$ cat src/rtl/pwm.sv
// pwm: duty-adjustable PWM generator with synchronized pushbutton step inputs
//   params: PERIOD (clk cycles per PWM period), DUTY_INIT (high cycles after reset)
//   ports : clk, rst (sync, active-high), increase_duty / decrease_duty (async levels),
//           PWM_OUT (registered waveform, high for the first duty_act cycles of each period)
module pwm #(
  parameter int PERIOD    = 10,
  parameter int DUTY_INIT = 5
) (
  input  logic clk,
  input  logic rst,
  input  logic increase_duty,
  input  logic decrease_duty,
  output logic PWM_OUT
);
  localparam int CW = $clog2(PERIOD);
  localparam int DW = $clog2(PERIOD + 1);
  logic [2:0]    inc_s, dec_s;
  logic          inc_p, dec_p, wrap;
  logic [CW-1:0] cnt;
  logic [DW-1:0] duty, duty_act, duty_nxt;
  // bit0 = s1, bit1 = s2 (synchronized level), bit2 = s3 (history for edge detect)
  assign inc_p = inc_s[1] & ~inc_s[2];
  assign dec_p = dec_s[1] & ~dec_s[2];
  assign wrap  = cnt == CW'(PERIOD - 1);
  always_comb
    duty_nxt = (inc_p & ~dec_p & (duty != DW'(PERIOD))) ? duty + 1'b1 :
               (dec_p & ~inc_p & (duty != '0))          ? duty - 1'b1 : duty;
  always_ff @(posedge clk)
    if (rst) begin
      inc_s    <= '0;
      dec_s    <= '0;
      cnt      <= '0;
      duty     <= DW'(DUTY_INIT);
      duty_act <= DW'(DUTY_INIT);
      PWM_OUT  <= 1'b0;
    end else begin
      inc_s    <= {inc_s[1:0], increase_duty};
      dec_s    <= {dec_s[1:0], decrease_duty};
      cnt      <= wrap ? '0 : cnt + 1'b1;
      duty     <= duty_nxt;
      // duty only takes effect at a period boundary so no period is cut short
      duty_act <= wrap ? duty : duty_act;
      PWM_OUT  <= DW'(cnt) < duty_act;
    end
endmodule

$ cat config.mk
export PLATFORM = asap7
export DESIGN_NAME = pwm
export DESIGN_NICKNAME = d
export VERILOG_FILES = /design/src/rtl/pwm.sv
export SDC_FILE = /design/constraint.sdc
export NUM_CORES = 1
export LEC_CHECK = 0
export BUFFER_PORTS_ARGS = -buffer_cell BUFx2_ASAP7_75t_R
export CORE_ASPECT_RATIO = 1.1
export CORE_UTILIZATION = 63
export CORNER = BC
export DETAILED_ROUTE_END_ITERATION = 8
export HOLD_SLACK_MARGIN = 8.0
export PLACE_DENSITY_LB_ADDON = 0.1
export REMOVE_ABC_BUFFERS = 1
export SYNTH_ARGS = -nofsm -noshare
export SYNTH_HDL_FRONTEND = slang
export SYNTH_SLANG_ARGS = --single-unit
$ cat constraint.sdc
# times in ps, capacitances in fF
create_clock -name clk -period 670 [get_ports clk]
set_clock_uncertainty 20 [all_clocks]
set_input_delay 33.5 -clock clk [delete_from_list [all_inputs] [get_ports clk]]
set_output_delay 33.5 -clock clk [all_outputs]
set_load 10 [all_outputs]
$ cat asap7_excerpts/config.mk
# From asap7/config.mk (excerpt)
# The design's config.mk overrides what is set with ?=.
export DONT_USE_CELLS          = *x1p*_ASAP7* *xp*_ASAP7*
export DONT_USE_CELLS          += SDF* ICG*
export IO_PLACER_H             ?= M4
export IO_PLACER_V             ?= M5
export MIN_ROUTING_LAYER       ?= M2
export MIN_CLK_ROUTING_LAYER   ?= M4
export MAX_ROUTING_LAYER       ?= M7
$ cat asap7_excerpts/tech.lef
# From asap7/lef/asap7_tech_1x_201209.lef (excerpt)
LAYER M1
  TYPE ROUTING ;
  DIRECTION VERTICAL ;
  PITCH 0.036 ;
  WIDTH 0.018 ;
END M1
LAYER M2
  TYPE ROUTING ;
  DIRECTION HORIZONTAL ;
  WIDTH 0.018 ;
  PITCH 0.045 0.036 ;
END M2
LAYER M3
  TYPE ROUTING ;
  DIRECTION VERTICAL ;
  PITCH 0.036 ;
  WIDTH 0.018 ;
END M3
LAYER M4
  TYPE ROUTING ;
  DIRECTION HORIZONTAL ;
  PITCH 0.048 ;
  WIDTH 0.024 ;
END M4
LAYER M5
  TYPE ROUTING ;
  DIRECTION VERTICAL ;
  PITCH 0.048 ;
  WIDTH 0.024 ;
END M5
LAYER M6
  TYPE ROUTING ;
  DIRECTION HORIZONTAL ;
  PITCH 0.064 ;
  WIDTH 0.032 ;
END M6
LAYER M7
  TYPE ROUTING ;
  DIRECTION VERTICAL ;
  PITCH 0.064 ;
  WIDTH 0.032 ;
  TYPE ROUTING ;
  DIRECTION VERTICAL ;
END M7
# From asap7/lef/asap7sc7p5t_28_R_1x_220121a.lef (excerpt)
SITE asap7sc7p5t
  CLASS CORE ;
  SIZE 0.054 BY 0.270 ;
END asap7sc7p5t
$ cat asap7_excerpts/setRC.tcl
# From asap7/setRC.tcl (excerpt)
# Resistance in kohm and capacitance in fF, per um of wire. Final timing uses extracted values instead.
set_layer_rc -layer M2 -resistance 4.62311E-02 -capacitance 1.84542E-01
set_layer_rc -layer M3 -resistance 3.63251E-02 -capacitance 1.53955E-01
set_layer_rc -layer M4 -resistance 2.03083E-02 -capacitance 1.89434E-01
set_layer_rc -layer M5 -resistance 1.93005E-02 -capacitance 1.71593E-01
set_layer_rc -layer M6 -resistance 1.18619E-02 -capacitance 1.76146E-01
set_layer_rc -layer M7 -resistance 1.25311E-02 -capacitance 1.47030E-01
set_wire_rc -signal -resistance 3.23151E-02 -capacitance 1.73323E-01
set_wire_rc -clock -resistance 5.13971E-02 -capacitance 1.44549E-01
$ cat asap7_excerpts/cells.lib
/* Parts of the Liberty data used for synthesis and timing (excerpt, values as in the source).
   Cells: for some kinds of gate, the type with the most instances after synthesis of run 1. It also
   covers part of the worst setup path after layout of run 1. Delay tables are given for some arcs
   of that path, cut to the rows and columns near its slews and loads. Where several tables fit an
   arc's edges, the slowest sets its delay; tables that set no delay on this path are left out.
   Further tables are examples, with their first few index points only. Units and nominal
   conditions, the same in each file, are given once. Other cells, attributes and tables are
   omitted. */
/* asap7/lib/NLDM/asap7sc7p5t_AO_RVT_FF_nldm_211120.lib.gz */
library (asap7sc7p5t_AO_RVT_FF_nldm_211120) {
  delay_model : table_lookup;
  capacitive_load_unit (1,ff);
  leakage_power_unit : "1pW";
  time_unit : "1ps";
  voltage_unit : "1V";
  input_threshold_pct_fall : 50;
  input_threshold_pct_rise : 50;
  nom_temperature : 0;
  nom_voltage : 0.77;
  output_threshold_pct_fall : 50;
  output_threshold_pct_rise : 50;
  slew_lower_threshold_pct_fall : 10;
  slew_lower_threshold_pct_rise : 10;
  slew_upper_threshold_pct_fall : 90;
  slew_upper_threshold_pct_rise : 90;
  operating_conditions (PVT_0P77V_0C) {
    process : 1;
    temperature : 0;
    voltage : 0.77;
  }
  lu_table_template (delay_template_7x7_x1) {
    variable_1 : input_net_transition;
    variable_2 : total_output_net_capacitance;
  }
  cell (AO221x2_ASAP7_75t_R) {
    area : 0.16038;
    pin (Y) {
      direction : output;
      function : "(A1 * A2) + (B1 * B2) + (C)";
      timing () {
        related_pin : "B1";
        timing_sense : positive_unate;
        timing_type : combinational;
        when : "(A1 * !A2 * B2 * !C)";
        cell_rise (delay_template_7x7_x1) {
          index_1 ("5, 10, 20");
          index_2 ("1.44, 2.88");
          values ( \
            "20.8933, 23.8446", \
            "22.2951, 25.3573", \
            "25.2001, 28.1373" \
          );
        }
      }
    }
    pin (A1) {
      direction : input;
      capacitance : 0.523944;
    }
    pin (A2) {
      direction : input;
      capacitance : 0.489429;
    }
    pin (B1) {
      direction : input;
      capacitance : 0.570629;
    }
    pin (B2) {
      direction : input;
      capacitance : 0.537131;
    }
    pin (C) {
      direction : input;
      capacitance : 0.533998;
    }
  }
}
/* asap7/lib/NLDM/asap7sc7p5t_INVBUF_RVT_FF_nldm_220122.lib.gz */
library (asap7sc7p5t_INVBUF_RVT_FF_nldm_211120) {
  cell (INVx1_ASAP7_75t_R) {
    area : 0.04374;
    leakage_power () {
      value : 32.6162;
    }
    pin (Y) {
      direction : output;
      function : "!A";
    }
    pin (A) {
      direction : input;
      capacitance : 0.683716;
    }
  }
}
/* asap7/lib/NLDM/asap7sc7p5t_OA_RVT_FF_nldm_211120.lib.gz */
library (asap7sc7p5t_OA_RVT_FF_nldm_211120) {
  lu_table_template (delay_template_7x7_x1) {
    variable_1 : input_net_transition;
    variable_2 : total_output_net_capacitance;
  }
  cell (OA211x2_ASAP7_75t_R) {
    area : 0.11664;
    leakage_power () {
      value : 109.87;
    }
    pin (Y) {
      direction : output;
      function : "(A1 * B * C) + (A2 * B * C)";
    }
    pin (A1) {
      direction : input;
      capacitance : 0.541166;
    }
    pin (A2) {
      direction : input;
      capacitance : 0.570419;
    }
    pin (B) {
      direction : input;
      capacitance : 0.437017;
    }
    pin (C) {
      direction : input;
      capacitance : 0.447261;
    }
  }
  cell (OA21x2_ASAP7_75t_R) {
    area : 0.10206;
    pin (Y) {
      direction : output;
      function : "(A1 * B) + (A2 * B)";
      timing () {
        related_pin : "A2";
        timing_sense : positive_unate;
        timing_type : combinational;
        cell_rise (delay_template_7x7_x1) {
          index_1 ("10, 20");
          index_2 ("1.44, 2.88");
          values ( \
            "16.5926, 19.1316", \
            "19.3188, 21.8512" \
          );
        }
      }
    }
    pin (A1) {
      direction : input;
      capacitance : 0.618357;
    }
    pin (A2) {
      direction : input;
      capacitance : 0.64849;
    }
    pin (B) {
      direction : input;
      capacitance : 0.636321;
    }
  }
}
/* asap7/lib/NLDM/asap7sc7p5t_SIMPLE_RVT_FF_nldm_211120.lib.gz */
library (asap7sc7p5t_SIMPLE_RVT_FF_nldm_250407) {
  lu_table_template (delay_template_7x7) {
    variable_1 : input_net_transition;
    variable_2 : total_output_net_capacitance;
  }
  cell (AND3x1_ASAP7_75t_R) {
    area : 0.08748;
    pin (Y) {
      direction : output;
      function : "(A * B * C)";
      timing () {
        related_pin : "C";
        timing_sense : positive_unate;
        timing_type : combinational;
        cell_rise (delay_template_7x7) {
          index_1 ("20, 40, 80");
          index_2 ("0.72, 1.44");
          values ( \
            "19.0026, 21.6116", \
            "20.7297, 23.4116", \
            "23.4045, 26.1564" \
          );
        }
      }
    }
    pin (A) {
      direction : input;
      capacitance : 0.653322;
    }
    pin (B) {
      direction : input;
      capacitance : 0.612447;
    }
    pin (C) {
      direction : input;
      capacitance : 0.645417;
    }
  }
  cell (FAx1_ASAP7_75t_R) {
    area : 0.20412;
    pin (CON) {
      direction : output;
      function : "(!A * !B) + (!A * !CI) + (!B * !CI)";
      timing () {
        related_pin : "CI";
        timing_sense : negative_unate;
        timing_type : combinational;
        when : "(!A * B)";
        cell_rise (delay_template_7x7) {
          index_1 ("10, 20");
          index_2 ("1.44, 2.88, 5.76");
          values ( \
            "18.8075, 26.4331, 41.4159", \
            "21.8717, 29.5052, 44.5427" \
          );
        }
      }
    }
    pin (SN) {
      direction : output;
      function : "(A * B * !CI) + (A * !B * CI) + (!A * B * CI) + (!A * !B * !CI)";
    }
    pin (A) {
      direction : input;
      capacitance : 2.04328;
    }
    pin (B) {
      direction : input;
      capacitance : 2.24198;
    }
    pin (CI) {
      direction : input;
      capacitance : 1.65129;
    }
  }
  cell (NOR2x1_ASAP7_75t_R) {
    area : 0.08748;
    cell_leakage_power : 45.8729;
    leakage_power () {
      value : 45.8729;
    }
    pin (Y) {
      direction : output;
      function : "(!A * !B)";
      timing () {
        related_pin : "B";
        timing_sense : negative_unate;
        timing_type : combinational;
        cell_rise (delay_template_7x7) {
          index_1 ("40, 80");
          index_2 ("1.44, 2.88");
          values ( \
            "15.1058, 20.9371", \
            "19.3293, 27.0275" \
          );
        }
      }
    }
    pin (A) {
      direction : input;
      capacitance : 1.08944;
    }
    pin (B) {
      direction : input;
      capacitance : 1.10419;
    }
  }
}
/* asap7/lib/NLDM/asap7sc7p5t_SEQ_RVT_FF_nldm_220123.lib */
library (asap7sc7p5t_SEQ_RVT_FF_nldm_220123) {
  power_lut_template (passive_power_template_7x1) {
    variable_1 : input_transition_time;
  }
  cell (DFFHQNx1_ASAP7_75t_R) {
    area : 0.2916;
    leakage_power () {
      value : 150.698;
    }
    pin (QN) {
      direction : output;
      function : "IQN";
    }
    pin (CLK) {
      direction : input;
      capacitance : 0.52201;
      internal_power () {
        when : "(!D * !QN)";
        fall_power (passive_power_template_7x1) {
          index_1 ("5, 10, 20");
          values ( \
            "0.729938, 0.724046, 0.718802" \
          );
        }
      }
    }
    pin (D) {
      direction : input;
      capacitance : 0.62135;
    }
    ff (IQN,IQNN) {
      clocked_on : "CLK";
      next_state : "!D";
    }
  }
}
* After elaboration in Yosys (flattened, before gate mapping)
Index checks and enable logic that the tools add are counted.
** Word-level totals
- Output and inout port bits :: 1
- Flip-flop bits (word level) :: 19
- Input port bits :: 4
- Word-level logic and storage cells :: 27
** Operators by class
- Eq/ne operators :: 2
- Add/sub/neg operators :: 3
- Mux-type cells :: 2
- Bitwise gates (word level) :: 10
- $lt $le $gt $ge :: 1
- Reductions and logical operators :: 3
** Operator list (count)
- $add 4x1->4 const B :: 2
- $mux 4 :: 2
- $and 1x1->1 :: 6
- $eq 4x4->1 const B :: 1
- $lt 4x4->1 :: 1
- $ne 4x4->1 const B :: 1
- $not 1->1 :: 4
- $reduce_bool 4->1 :: 1
- $sub 4x1->4 const B :: 1
- $reduce_bool 2->1 :: 1
- $reduce_or 2->1 :: 1

* Longest topological paths before layout
Gate-level depths: netlist of run 1.
- Depth in word-level cells :: 7
- Depth in mapped cells :: 7
- Depth with buffers taken out :: 7

* Least setup slack after synthesis of run 1
OpenSTA, ideal clock, no wires.
- Path kind :: register -> register
- From :: register duty[1]
- To :: register duty[2]
- Stages on the path, launching flop included :: 8
- Required time :: 640.8 ps
- Path slack :: 445.8 ps
- Data arrival time :: 195.0 ps
- Path through :: DFFHQNx1 NOR2x1 AND3x1 NOR2x1 FAx1 NOR2x1 OR4x1 AO221x2
** Between the ends
- Cells in the longest elaborated chain, start to end :: 3
- Elaborated cells between the ends (all ways) :: 9
- Classes of those cells :: add/sub (2); eq/ne (1); mux (2); bitwise (2); reduce/logical (2)
** RTL lines
- start, declared :: line 20 : logic [DW-1:0] duty, duty_act, duty_nxt;
- start signal, assigned :: line 33 : duty <= DW'(DUTY_INIT);
- start signal, assigned :: line 40 : duty <= duty_nxt;
- $sub 4x1->4, or another cell as far along :: line 27 : (dec_p & ~inc_p & (duty != '0)) ? duty - 1'b1 : duty;
- $mux 4, or another cell as far along :: line 27
- $mux 4 or $reduce_bool 2->1 (tied branches)
Several ways; a longest one is shown, not always the timed one. The select of a mux whose other input is x is not followed.
A chain may end at the register's enable or synchronous reset.

* Worst setup path in the final report of run 1
Same ends and word-level chain as after synthesis.

* Use of the excerpt's cells after synthesis of run 1
** Cells by type
- DFFHQNx1 :: count 19, total area 5.540 µm²
- INVx1 :: count 12, total area 0.525 µm²
- NOR2x1 :: count 9, total area 0.787 µm²
- OA211x2 :: count 7, total area 0.816 µm²
- AND3x1 :: count 6, total area 0.525 µm²
- FAx1 :: count 1, total area 0.204 µm²
- AO221x2 :: count 1, total area 0.160 µm²
- OA21x2 :: count 1, total area 0.102 µm²
- types not in the excerpt (18) :: count 45, total area 4.520 µm²
- all cells :: count 101, total area 13.180 µm²

* Cell delays on the worst setup path of the routed design of run 1
With extracted wires. A load is pins plus wire; the timer also models wire resistance, so a delay can differ from the table's value at that load.
** Launch
- Path kind :: register -> register
- Launch clock arrival :: 34.3 ps
** Arcs
- DFFHQNx1 :: timing arc CLK->QN, edges rise->fall, wire delay to the input 0.0 ps, input transition 25.6 ps, load capacitance 6.18 fF, cell delay 56.6 ps
- NOR2x1 :: timing arc B->Y, edges fall->rise, wire delay to the input 0.4 ps, input transition 41.5 ps, load capacitance 2.66 fF, cell delay 20.2 ps
- AND3x1 :: timing arc C->Y, edges rise->rise, wire delay to the input 0.2 ps, input transition 26.7 ps, load capacitance 1.35 fF, cell delay 21.8 ps
- NOR2x1 :: timing arc B->Y, edges rise->fall, wire delay to the input 0.1 ps, input transition 13.8 ps, load capacitance 1.79 fF, cell delay 10.8 ps
- FAx1 :: timing arc CI->CON, edges fall->rise, wire delay to the input 0.1 ps, input transition 16.1 ps, load capacitance 3.77 fF, cell delay 32.9 ps
- AND3x1 :: timing arc A->Y, edges rise->rise, wire delay to the input 0.1 ps, input transition 63.0 ps, load capacitance 0.76 fF, cell delay 26.2 ps
- OA21x2 :: timing arc A2->Y, edges rise->rise, wire delay to the input 0.1 ps, input transition 10.2 ps, load capacitance 0.59 fF, cell delay 15.1 ps
- AO221x2 :: timing arc B1->Y, edges rise->rise, wire delay to the input 0.0 ps, input transition 6.8 ps, load capacitance 0.68 fF, cell delay 19.8 ps
** At the end point
- Data arrival time :: 238.9 ps
- Required time :: 678.8 ps
- Path slack :: 440.0 ps

==> metrics.md, run 1 <==
| Metric | Value |
|---|---|
| Outcome | completed |
| Largest net degree at the start of global routing | 12 |
| Max Slew Vio Count | 0 |
| Via density per instance | roughly 6 |
| Synth unique cells | 26 |
| Sw frac | 25.0% |
| Clock share of power | 33.4% |
| Worst-path cell chain | NOR2x1 -> AND3x1 -> NOR2x1 -> FAx1 -> AND3x1 -> OA21x2 -> AO221x2 |
| Post-Synthesis Cells | 101 |
| Cell Rows | 17 |
| Core box area | a little under 20 sq um |
| Kind of critical path | reg2reg |
| Final instance area | ~15 sq um |
| CP max-delay cell | DFFHQNx1 |
| Vias in the first global route | between 700 and 800 |
| Adder-Cell Fraction of Synth Area | under 10% |
| CP required | between 600 and 700 ps |
| Die height | 6.80 um |
| Via count | ~870 |
| Post-Syn Area | roughly 13 sq um |
| Io pins | 5 |
| Startpoint Class | flop |
| First drt pass iteration count | 2 |
| Setup_tns | 0 ps |
| Reg power frac | 52.6% |
| Hold Path Class | in2reg |
| Critical Path Max Stage Delay | around 57 ps |
| Cell total after placement | 136 |
| Yosys warnings | 1 |
| Register area | 5.54 sq um |
| Initial Util | roughly two thirds |
| Total Die Area | about 43 sq um |
| Main combinational cell family by area after synthesis | simple AND/OR/NAND/NOR gates |
| Routability congestion estimate | a little under 0.5 |
| Int Power | between 0.06 and 0.07 mW |
| Total track usage | a little under 6% |
| Post-Place Cell Area | between 10 and 15 sq um |
| Hold_buf cts | 7 |
| RSZ-0062 raised after global routing | no |
| PD cells | 5900 nW/um^2 |
| Die W | approximately 6.4 um |
| CTS Root Cell | BUFx2 |
| Total net switching power | approximately 0.022 mW |
| Area share of xor/xnor cells in the synthesized design | under 10% |
| Crit path DAT | roughly 240 ps |
| Drc violations | 0 |
| GRT overflow | 0 |
| Sequential share of the synthesized area | between 40% and 50% |
| # clock sinks | 19 |
| Final Critical Period | between 200 and 250 ps |
| Max_cap viols | 0 |
| Cts repair resizes | 0 |
| Simple-Gate Fraction of Synth Area | ~28% |
| Finished Layout Cells | about 150 |
| Most common cell after layout, fill and taps aside | DFFHQNx1 |
| Number of CTS-inserted buffers | 3 |
| DP HPWL | between 100 and 150 um |
| Setup Fix Bufs, Post-CTS | 0 |
| First-pass GRT wire length | between 300 and 400 um |
| Final WL | between 150 and 200 um |
| Synth-to-Final Area Change | 15.4% |
| FF+latch count, synth | 19 |
| Commonest cells after routing, fill and taps aside | 19 x DFFHQNx1, 14 x BUFx2, 12 x INVx1, 9 x NOR2x1 |
| Area of the multi-input gates | about 6.8 sq um |
| Final setup fails | 0 |
| Comb power frac | ~14% |
| Worst VDD drop | about 2000 uV |
| Port bufs | 4 |
| Reg-to-reg slack, setup | 440 ps |
| CTS tree | built |
| Leakage | about 9 nW |
| Post-layout util | between 70% and 80% |
| Worst relative slew slack | 79.1% |
| Detailed Route Iter0 Violations | 21 |
| H-tree depth | 1 |
| DRT antenna net count | 0 |
| Fmax achieved | 4.35 GHz |
| Worst skew pair latency | about 35 ps |
| Final cycle utilization of the critical path | 34.3% |
| Compound-cell area share of the yosys netlist | roughly 20% |
| ANT cells | 0 |
| DR WL/cell | 1.29 um |
| # fillers | 93 |
| Clock slew at reported path FFs | approximately 26 ps |
| Final hold violations | 0 |
| Share of cells above drive strength 1 | roughly 34% |
| CP endpoint kind | flop |
| Max clock buf depth | 2 |
| Syn_area_per_cell | 0.130 sq um |
| Nets | approximately 120 |
| Crit-path max FO | 6 |
| Worst slew pin tran | roughly 67 ps |
## final cells by class
class | instances | share of cell area, %
multi-input combinational | 66 | 45.0
inverter | 13 | 3.84
tap | 34 | 6.52
timing repair buffer | 11 | 5.27
clock buffer | 4 | 2.97
sequential | 19 | 36.4
## power groups by stage
stage,clock (mW),combinational (mW),sequential (mW)
6_report,0.0299,0.0126,0.0472
5_1_grt,0.0313,0.0130,0.0474
4_1_cts,0.0299,0.0126,0.0472
3_5_place_dp,0,0.0116,0.0489
3_3_place_gp,0,0.0115,0.0488
2_1_floorplan,0,0.00997,0.0486
## registers in the layout (all words and copies together) (netlist names)
register  flops
dec_s         3
PWM_OUT       1
inc_s         3
cnt           4
duty          4
duty_act      4
## Yosys cell counts
| cell type | n | share of area, % |
|---|---|---|
| DFFHQNx1 | 19 | 42 |
| INVx1 | 12 | 4.0 |
| NOR2x1 | 9 | 6.0 |
| NAND2x1 | 7 | 4.6 |
| OA211x2 | 7 | 6.2 |
| AND3x1 | 6 | 4.0 |
| AO21x1 | 6 | 4.0 |
| AND2x2 | 5 | 3.3 |
| OR3x1 | 5 | 3.3 |
| AOI21x1 | 3 | 2.7 |
| BUFx2 | 3 | 1.7 |
| OR2x2 | 3 | 2.0 |
| MAJx2 | 2 | 2.0 |
| OR4x1 | 2 | 1.5 |
| AND4x1 | 1 | 0.77 |
| AND5x1 | 1 | 0.88 |
| AO211x2 | 1 | 1.8 |
| AO221x1 | 1 | 1.1 |
| AO221x2 | 1 | 1.2 |
| AO22x1 | 1 | 1.0 |
| FAx1 | 1 | 1.5 |
| INVx2 | 1 | 0.44 |
| NOR2x2 | 1 | 1.1 |
| OA21x2 | 1 | 0.77 |
| OAI21x1 | 1 | 0.88 |
| XOR2x2 | 1 | 1.2 |
## path summary, 6_finish.rpt
| path | endpoint | start | cells after the start |
|---|---|---|---|
| hold reg to reg | dec_s[1]$_SDFF_PP0_ | dec_s[0]$_SDFF_PP0_ | 1 |
| setup / recovery | duty[2]$_SDFFE_PP1P_ | duty[1]$_SDFFE_PP0P_ | 7 |
| hold / removal | dec_s[0]$_SDFF_PP0_ | decrease_duty | 4 |
| setup reg to reg | duty[2]$_SDFFE_PP1P_ | duty[1]$_SDFFE_PP0P_ | 7 |
## cell families (layout without fill, tap and decap cells)
family	count (synthesis)	count (layout)
fa+ha+maj	3	3
simple gates	40	40
compound gates	22	22
flops	19	19
xor+xnor	1	1
buf+inv	16	28
## worst max-delay path: cells and delay by family (launching register included)
family / cells / cell delay (ps)
simple gates: 4 / 79
fa+ha+maj: 1 / 33
compound gates: 2 / 35
flops: 1 / 57
## metal layers
metal  track usage (%)  up-vias  part of all wire [%]  wire [um]
M1                   -      365                     -          -
M2                11.9      462                    38         71
M3                12.9       41                    51         97
M4                2.19        6                   9.5         18
M5                1.57        0                   1.1          2
M6                   0        0                     0          0
M7                   0        -                     0          0
## through the flow
| stage | total power, mW | hold WS [ps] | setup slack [ps] |
|---|---|---|---|
| after floorplan | 0.0586 | 8.23 | 446 |
| after global placement | 0.0603 | 13.9 | 442 |
| after detailed placement | 0.0605 | 13.7 | 437 |
| after CTS | 0.0896 | 11.8 | 442 |
| after global routing | 0.0917 | 10.7 | 434 |
| final | 0.0897 | 11.6 | 440 |
Note: power is estimated with default switching activity, not from simulation.
==> run 2: changes to the inputs <==
Settings changed: CORE_UTILIZATION 63 to 53.
Clock period 670 ps to 200 ps, I/O delays scaled along.
==> run 2 against run 1 <==
  * The flow now finishes with violations (setup timing)
  * Critical path type unchanged
  * Setup slack worse by 440 ps
  * Cell count increased by 14%
  * Final area up 8.4%
  * Sequential power increased to 3.2 times the previous value
  * Total power grew to 3.1 times the previous value
  * Count of clock-buffer cells in the layout unchanged
  * Critical path depth stayed put
  * Fmax is 13% higher
  * Clock power increased by 140%
  * Flip-flop and latch count did not move
==> metrics.md, run 2 (synthesis results as in run 1) <==
| Metric | Value |
|---|---|
| Largest registers | cnt (4), duty (4), duty_act (4) |
| Post-Place Cell Area | 15.2 sq um (+7.0%) |
| Core box area | 24.1 sq um (+22%) |
| Leakage | 10.3 nW (+14%) |
| Outcome | finished with violations |
| Initial Util | 54.7% (-12 points) |
| Via count | 950 (+8.7%) |
| Crit path max-delay family | simple AND/OR/NAND/NOR gates |
| Largest net degree at the start of global routing | 11 (-1) |
| Worst skew pair latency | 34 ps (about the same) |
| RSZ-0062 raised after global routing | yes |
| Setup_tns | -3.35 ps (-3.35 ps) |
| Final Critical Period | 203 ps (-26.7 ps) |
| Clock slew at reported path FFs | 24 ps (about the same) |
| Kind of critical path | reg2reg |
| DRT antenna net count | 0 (unchanged) |
| Worst relative slew slack | 83.8% (+4.7 points) |
| # clock sinks | 19 (unchanged) |
| Drc violations | 0 (unchanged) |
| CP max-delay cell | DFFHQNx1 |
| ANT cells | 0 (unchanged) |
| Worst slew pin tran | 52.0 ps (-15.0 ps) |
| Startpoint Class | flop |
| H-tree depth | 1 (unchanged) |
| Worst VDD drop | 6360 uV (+220%) |
| First drt pass iteration count | 3 (+1) |
| Detailed Route Iter0 Violations | 16 (-24%) |
| Post-layout util | 68.4% (-8.3 points) |
| Most common cell after layout, fill and taps aside | BUFx2 |
| Final instance area | 16.5 sq um (+8.4%) |
| CTS Root Cell | BUFx2 |
| Nets | 135 (+13%) |
| RR Endpoint | duty[2]$_SDFFE_PP1P_ |
| CP endpoint kind | flop |
| Port bufs | 4 (unchanged) |
| Cell Rows | 19 (+2) |
| Final cycle utilization of the critical path | 102% (+67 points) |
| Worst-path cell chain | NOR2x1 -> AND3x1 -> NOR2x1 -> FAx1 -> AND3x1 -> OA21x2 -> AO221x2 |
| Max_cap viols | 0 (unchanged) |
| Failing checks | setup timing |
| Crit-path max FO | 4 (-2) |
| CP required | 208 ps (-470 ps) |
| Max clock buf depth | 2 (unchanged) |
| DR WL/cell | 1.20 um (-6.4%) |
| Total track usage | 5.71% (-0.19 points) |
| Final WL | 201 um (+6.3%) |
| CTS tree | built |
| Routability congestion estimate | 0.496 (+1.5%) |
| Worst Hold End | cnt[1]$_SDFF_PP0_ |
| Worst setup margin | -3.35 ps (-443 ps) |
| Hold Path Class | in2reg |
| Via density per instance | 5.69 (-4.3%) |
| Io pins | 5 (unchanged) |
| Commonest cells after routing, fill and taps aside | 20 x BUFx2, 19 x DFFHQNx1, 12 x INVx1, 11 x BUFx3, 9 x NOR2x1 |
| Die W | 6.75 um (+6.2%) |
| First-pass GRT wire length | 356 um (+12%) |
| # fillers | 134 (+44%) |
| Max Slew Vio Count | 0 (unchanged) |
| Vias in the first global route | 883 (+11%) |
| Synth-to-Final Area Change | 25.1% |
| Share of cells above drive strength 1 | 41.9% (+8.2 points) |
| Critical Path Max Stage Delay | 44 ps (-13 ps) |
| HP Start | rst |
| Final hold violations | 0 (unchanged) |
| Die height | 7.23 um (+6.4%) |
| Total Die Area | 48.8 sq um (+13%) |
| DP HPWL | 146 um (+9.5%) |
| Total power | 0.280 mW (+210%) |
| Number of CTS-inserted buffers | 3 (unchanged) |
| Reg2Reg Launch Point | duty[3]$_SDFFE_PP0P_ |
| Reg-to-reg slack, setup | -3 ps (-443 ps) |
| PD cells | 17,000 nW/um^2 (+190%) |
| Reg2Reg Depth | 7 (unchanged) |
| Fmax achieved | 4.92 GHz (+13%) |
| Bufs and invs on worst path | 0 (unchanged) |
| Hold Crit Depth | 5 (+1) |
| GRT overflow | 0 (unchanged) |
| Crit path DAT | 212 ps (-27 ps) |
| Final setup fails | 1 (+1) |
-- run 2: cell types whose count changed in the layout (fill, tap and decap cells not counted), sizes merged --
cell / before / now
BUF: 15 / 31
-- run 2: layout make-up --
class	instances	area [sq um]	share of cell area, %
tap	38	1.11	6.72
sequential	19	5.54	33.6
inverter	13	0.583	3.54
clock buffer	4	0.292	1.77
multi-input combinational	66	6.84	41.5
timing repair buffer	27	2.13	12.9
-- run 2: worst register-to-register path: cells and delay by family (launching register included) --
| kind | cells | stage delay [ps] |
|---|---|---|
| and+or+nand+nor | 4 | 69 |
| DFF | 1 | 44 |
| AOI/OAI and AO/OA | 2 | 36 |
| adders and majority gates | 1 | 30 |
-- run 2: worst max path at each step --
stage	from	endpoint	slack, ps	depth (start not counted)
2_1_floorplan	duty[1]$_SDFFE_PP0P_	duty[2]$_SDFFE_PP1P_	-24	7
3_3_place_gp	inc_s[2]$_SDFF_PP0_	duty[2]$_SDFFE_PP1P_	-5	7
3_5_place_dp	inc_s[2]$_SDFF_PP0_	duty[2]$_SDFFE_PP1P_	-9	7
4_1_cts	inc_s[2]$_SDFF_PP0_	duty[2]$_SDFFE_PP1P_	-3	7
5_1_grt	duty[3]$_SDFFE_PP0P_	duty[2]$_SDFFE_PP1P_	-10	7
6_report	duty[3]$_SDFFE_PP0P_	duty[2]$_SDFFE_PP1P_	-3	7
-- run 2: where the power goes --
group          leakage [nW]  total [mW]  switching [mW]  internal [mW]
clock                 0.174      0.0713          0.0445         0.0268
sequential             2.93       0.153         0.00439          0.149
combinational          7.18      0.0555          0.0264         0.0291
total                  10.3       0.280          0.0753          0.205
-- run 2: routing by layer --
metal	part of all wire [%]	routed length, um	global-route usage [%]	up-vias
M1	-	-	-	397
M2	40	80	13.1	511
M3	51	103	11.3	37
M4	7.5	15	2.50	5
M5	0.50	1	1.08	0
M6	0	0	0	0
M7	0	0	0	-
-- run 2: what timing repair did --
action | CTS | global route
resized for setup | 0 | 0
hold buffers | 12 | 0
setup buffers | 0 | 1
endpoints found under the hold margin | 16 | 0
pin swaps | 1 | 3
endpoints found under the setup margin | 1 | 2
-- run 2: stage by stage --
step	hold WS (ps)	cells	setup WS (ps)
2_1_floorplan	-15.3	98	-24.4
6_report	7.73	167	-3.35
3_5_place_dp	3.93	150	-8.95
4_1_cts	8.13	166	-2.68
3_3_place_gp	3.93	150	-5.25
5_1_grt	8.82	167	-9.68
==> run 3: changes to the inputs <==
Settings changed: CORE_MARGIN set to 1.5, SLEW_MARGIN set to 10, TNS_END_PERCENT set to 20.
==> run 3 against run 2 <==
  * The run still ends with setup timing unresolved
  * Hold slack improved by 5.4 ps
  * Cell count is the same
  * First-iteration DRC count increased by 75%
  * Critical path depth increased by 1
  * Global-route usage is 1.1 points lower
  * Final area is 1.5% higher
  * Critical path type unchanged
  * Critical endpoint unchanged
  * Largest power group unchanged
==> metrics.md, run 3 (synthesis results as in run 1) <==
| Metric | Value |
|---|---|
| Worst Hold End | inc_s[0]$_SDFF_PP0_ |
| First drt pass iteration count | 3 (unchanged) |
| Detailed Route Iter0 Violations | 28 (+12) |
| Most common cell after layout, fill and taps aside | BUFx2 |
| Worst hold slack | 13.2 ps (+5.42 ps) |
| Kind of critical path | reg2reg |
| Post-layout util | 73.3% (+4.9 points) |
| Routability congestion estimate | 0.486 (-2.0%) |
| M2 WL | 80 um (unchanged) |
| Cts repair resizes | 0 (unchanged) |
| Failing checks | setup timing |
| ANT cells | 0 (unchanged) |
| GRT overflow | 0 (unchanged) |
| Worst setup margin | -4.81 ps (-1.45 ps) |
| Drc violations | 0 (unchanged) |
| Total Die Area | 63.8 sq um (+31%) |
| Via density per instance | 5.73 (+0.74%) |
| M4 Wirelength | 20 um (+33%) |
| Clock slew at reported path FFs | 26 ps (about the same) |
| Io pins | 5 (unchanged) |
| Register area | 5.54 sq um (unchanged) |
| Outcome | finished with violations |
| Final setup fails | 1 (unchanged) |
| DRT antenna net count | 0 (unchanged) |
| Final hold violations | 0 (unchanged) |
| Worst skew pair latency | 35 ps (about the same) |
| CTS Root Cell | BUFx2 |
| Die W | 7.75 um (+15%) |
| DR WL/cell | 1.29 um (+7.0%) |
| Leakage | 10.6 nW (+3.2%) |
| Nets | 137 (+1.5%) |
| Setup Fix Bufs, Post-CTS | 0 (unchanged) |
| Post-Place Cell Area | 15.3 sq um (+0.19%) |
| Worst VDD drop | 6710 uV (+5.6%) |
| Max clock buf depth | 2 (unchanged) |
| Worst relative slew slack | 83.1% (-0.66 points) |
| DP HPWL | 146 um (+0.48%) |
| Startpoint Class | flop |
| Reg2Reg Launch Point | duty[3]$_SDFFE_PP0P_ |
| Final WL | 215 um (+7.0%) |
| WL M3 | 110 um (+6.8%) |
| CP dominant cell by count | NOR2x1 |
| # clock sinks | 19 (unchanged) |
| Final Critical Period | 205 ps (+1.45 ps) |
| Total track usage | 4.61% (-1.1 points) |
| H-tree depth | 1 (unchanged) |
| RR Endpoint | duty[2]$_SDFFE_PP1P_ |
| Worst-path cell chain | NOR2x1 -> AND3x1 -> NOR2x1 -> FAx1 -> BUFx3 -> AOI21x1 -> OA21x2 -> AO221x2 |
| Final instance area | 16.7 sq um (+1.5%) |
| Vias in the first global route | 912 (+3.3%) |
| First-pass GRT wire length | 380 um (+6.7%) |
| Reg-to-reg slack, setup | -5 ps (about the same) |
| Fmax achieved | 4.88 GHz (-0.71%) |
| CTS tree | built |
| CP max-delay cell | DFFHQNx1 |
| Total power | 0.311 mW (+11%) |
| # fillers | 110 (-18%) |
| Worst slew pin tran | 54.1 ps (+2.10 ps) |
| Cell total after placement | 149 (-0.67%) |
| Setup_tns | -4.81 ps (-1.45 ps) |
| Area of the multi-input gates | 6.84 sq um (unchanged) |
| Hold Path Class | in2reg |
| Number of CTS-inserted buffers | 3 (unchanged) |
| Synth-to-Final Area Change | 27.0% |
| Largest net degree at the start of global routing | 12 (+1) |
| Core box area | 22.8 sq um (-5.3%) |
| Share of cells above drive strength 1 | 42.7% (+0.89 points) |
| Crit path max-delay family | compound AO/OA/AOI/OAI gates |
| Max Slew Vio Count | 0 (unchanged) |
| HP Start | increase_duty |
| RSZ-0062 raised after global routing | yes |
| Reg2Reg Depth | 8 (+1) |
| Max_cap viols | 0 (unchanged) |
| Crit path DAT | 220 ps (+8 ps) |
| CP required | 215 ps (+6 ps) |
| Critical Path Max Stage Delay | 43 ps (about the same) |
| Initial Util | 57.7% (+3.0 points) |
| Cell Rows | 18 (-1) |
| Bufs and invs on worst path | 1 (+1) |
| Via count | 957 (+0.74%) |
| Hold Crit Depth | 6 (+1) |
| CP endpoint kind | flop |
| Commonest cells after routing, fill and taps aside | 21 x BUFx2, 19 x DFFHQNx1, 12 x INVx1, 11 x BUFx3, 9 x NOR2x1 |
| Place WS | -7.66 ps (+1.29 ps) |
| Port bufs | 4 (unchanged) |
| Finished Layout Cells | 167 (unchanged) |
| Largest registers | cnt (4), duty (4), duty_act (4) |
| Die height | 8.23 um (+14%) |
| Final cycle utilization of the critical path | 102% (+0.73 points) |
| PD cells | 18,600 nW/um^2 (+9.4%) |
| Crit-path max FO | 4 (unchanged) |
run 3: area by class of cell:
class / instances / share of cell area (%)
inverter: 13 / 3.48
multi-input combinational: 66 / 40.9
tap: 36 / 6.27
clock buffer: 4 / 2.70
sequential: 19 / 33.1
timing repair buffer: 29 / 13.6
run 3: where the power goes:
| group | total [mW] | internal (mW) | switching, mW | leakage [nW] |
|---|---|---|---|---|
| Clock | 0.101 | 0.0541 | 0.0469 | 0.359 |
| Sequential | 0.154 | 0.149 | 0.00438 | 2.93 |
| Combinational | 0.0565 | 0.0297 | 0.0268 | 7.32 |
run 3: worst reg2reg max path, stage delays in order, from the launching register on:
cell and delay, ps:
DFFHQNx1 43, NOR2x1 13, AND3x1 20, NOR2x1 11
FAx1 31, BUFx3 21, AOI21x1 6, OA21x2 17
AO221x2 22
run 3: how the worst max path moves through the flow:
| stage | from | endpoint | slack [ps] | depth (start not counted) |
|---|---|---|---|---|
| 5_1_grt | duty[3]$_SDFFE_PP0P_ | duty[2]$_SDFFE_PP1P_ | -12 | 8 |
| 3_5_place_dp | dec_s[1]$_SDFF_PP0_ | duty[2]$_SDFFE_PP1P_ | -8 | 7 |
| 6_report | duty[3]$_SDFFE_PP0P_ | duty[2]$_SDFFE_PP1P_ | -5 | 8 |
| 3_3_place_gp | dec_s[1]$_SDFF_PP0_ | duty[2]$_SDFFE_PP1P_ | -4 | 7 |
| 2_1_floorplan | duty[1]$_SDFFE_PP0P_ | duty[2]$_SDFFE_PP1P_ | -24 | 7 |
| 4_1_cts | duty[3]$_SDFFE_PP0P_ | duty[2]$_SDFFE_PP1P_ | -4 | 7 |
run 3: routing by layer:
layer  track usage [%]  part of all wire, %  up-vias
M1                   -                    -      401
M2                9.59                   37      506
M3                9.65                   51       46
M4                1.77                  9.3        4
M5                1.37                  1.4        0
M6                   0                    0        0
M7                   0                    0        -
run 3: timing repair:
action,CTS,global route
pin swaps,0,4
endpoints found under the setup margin,1,2
hold buffers,14,0
endpoints found under the hold margin,16,0
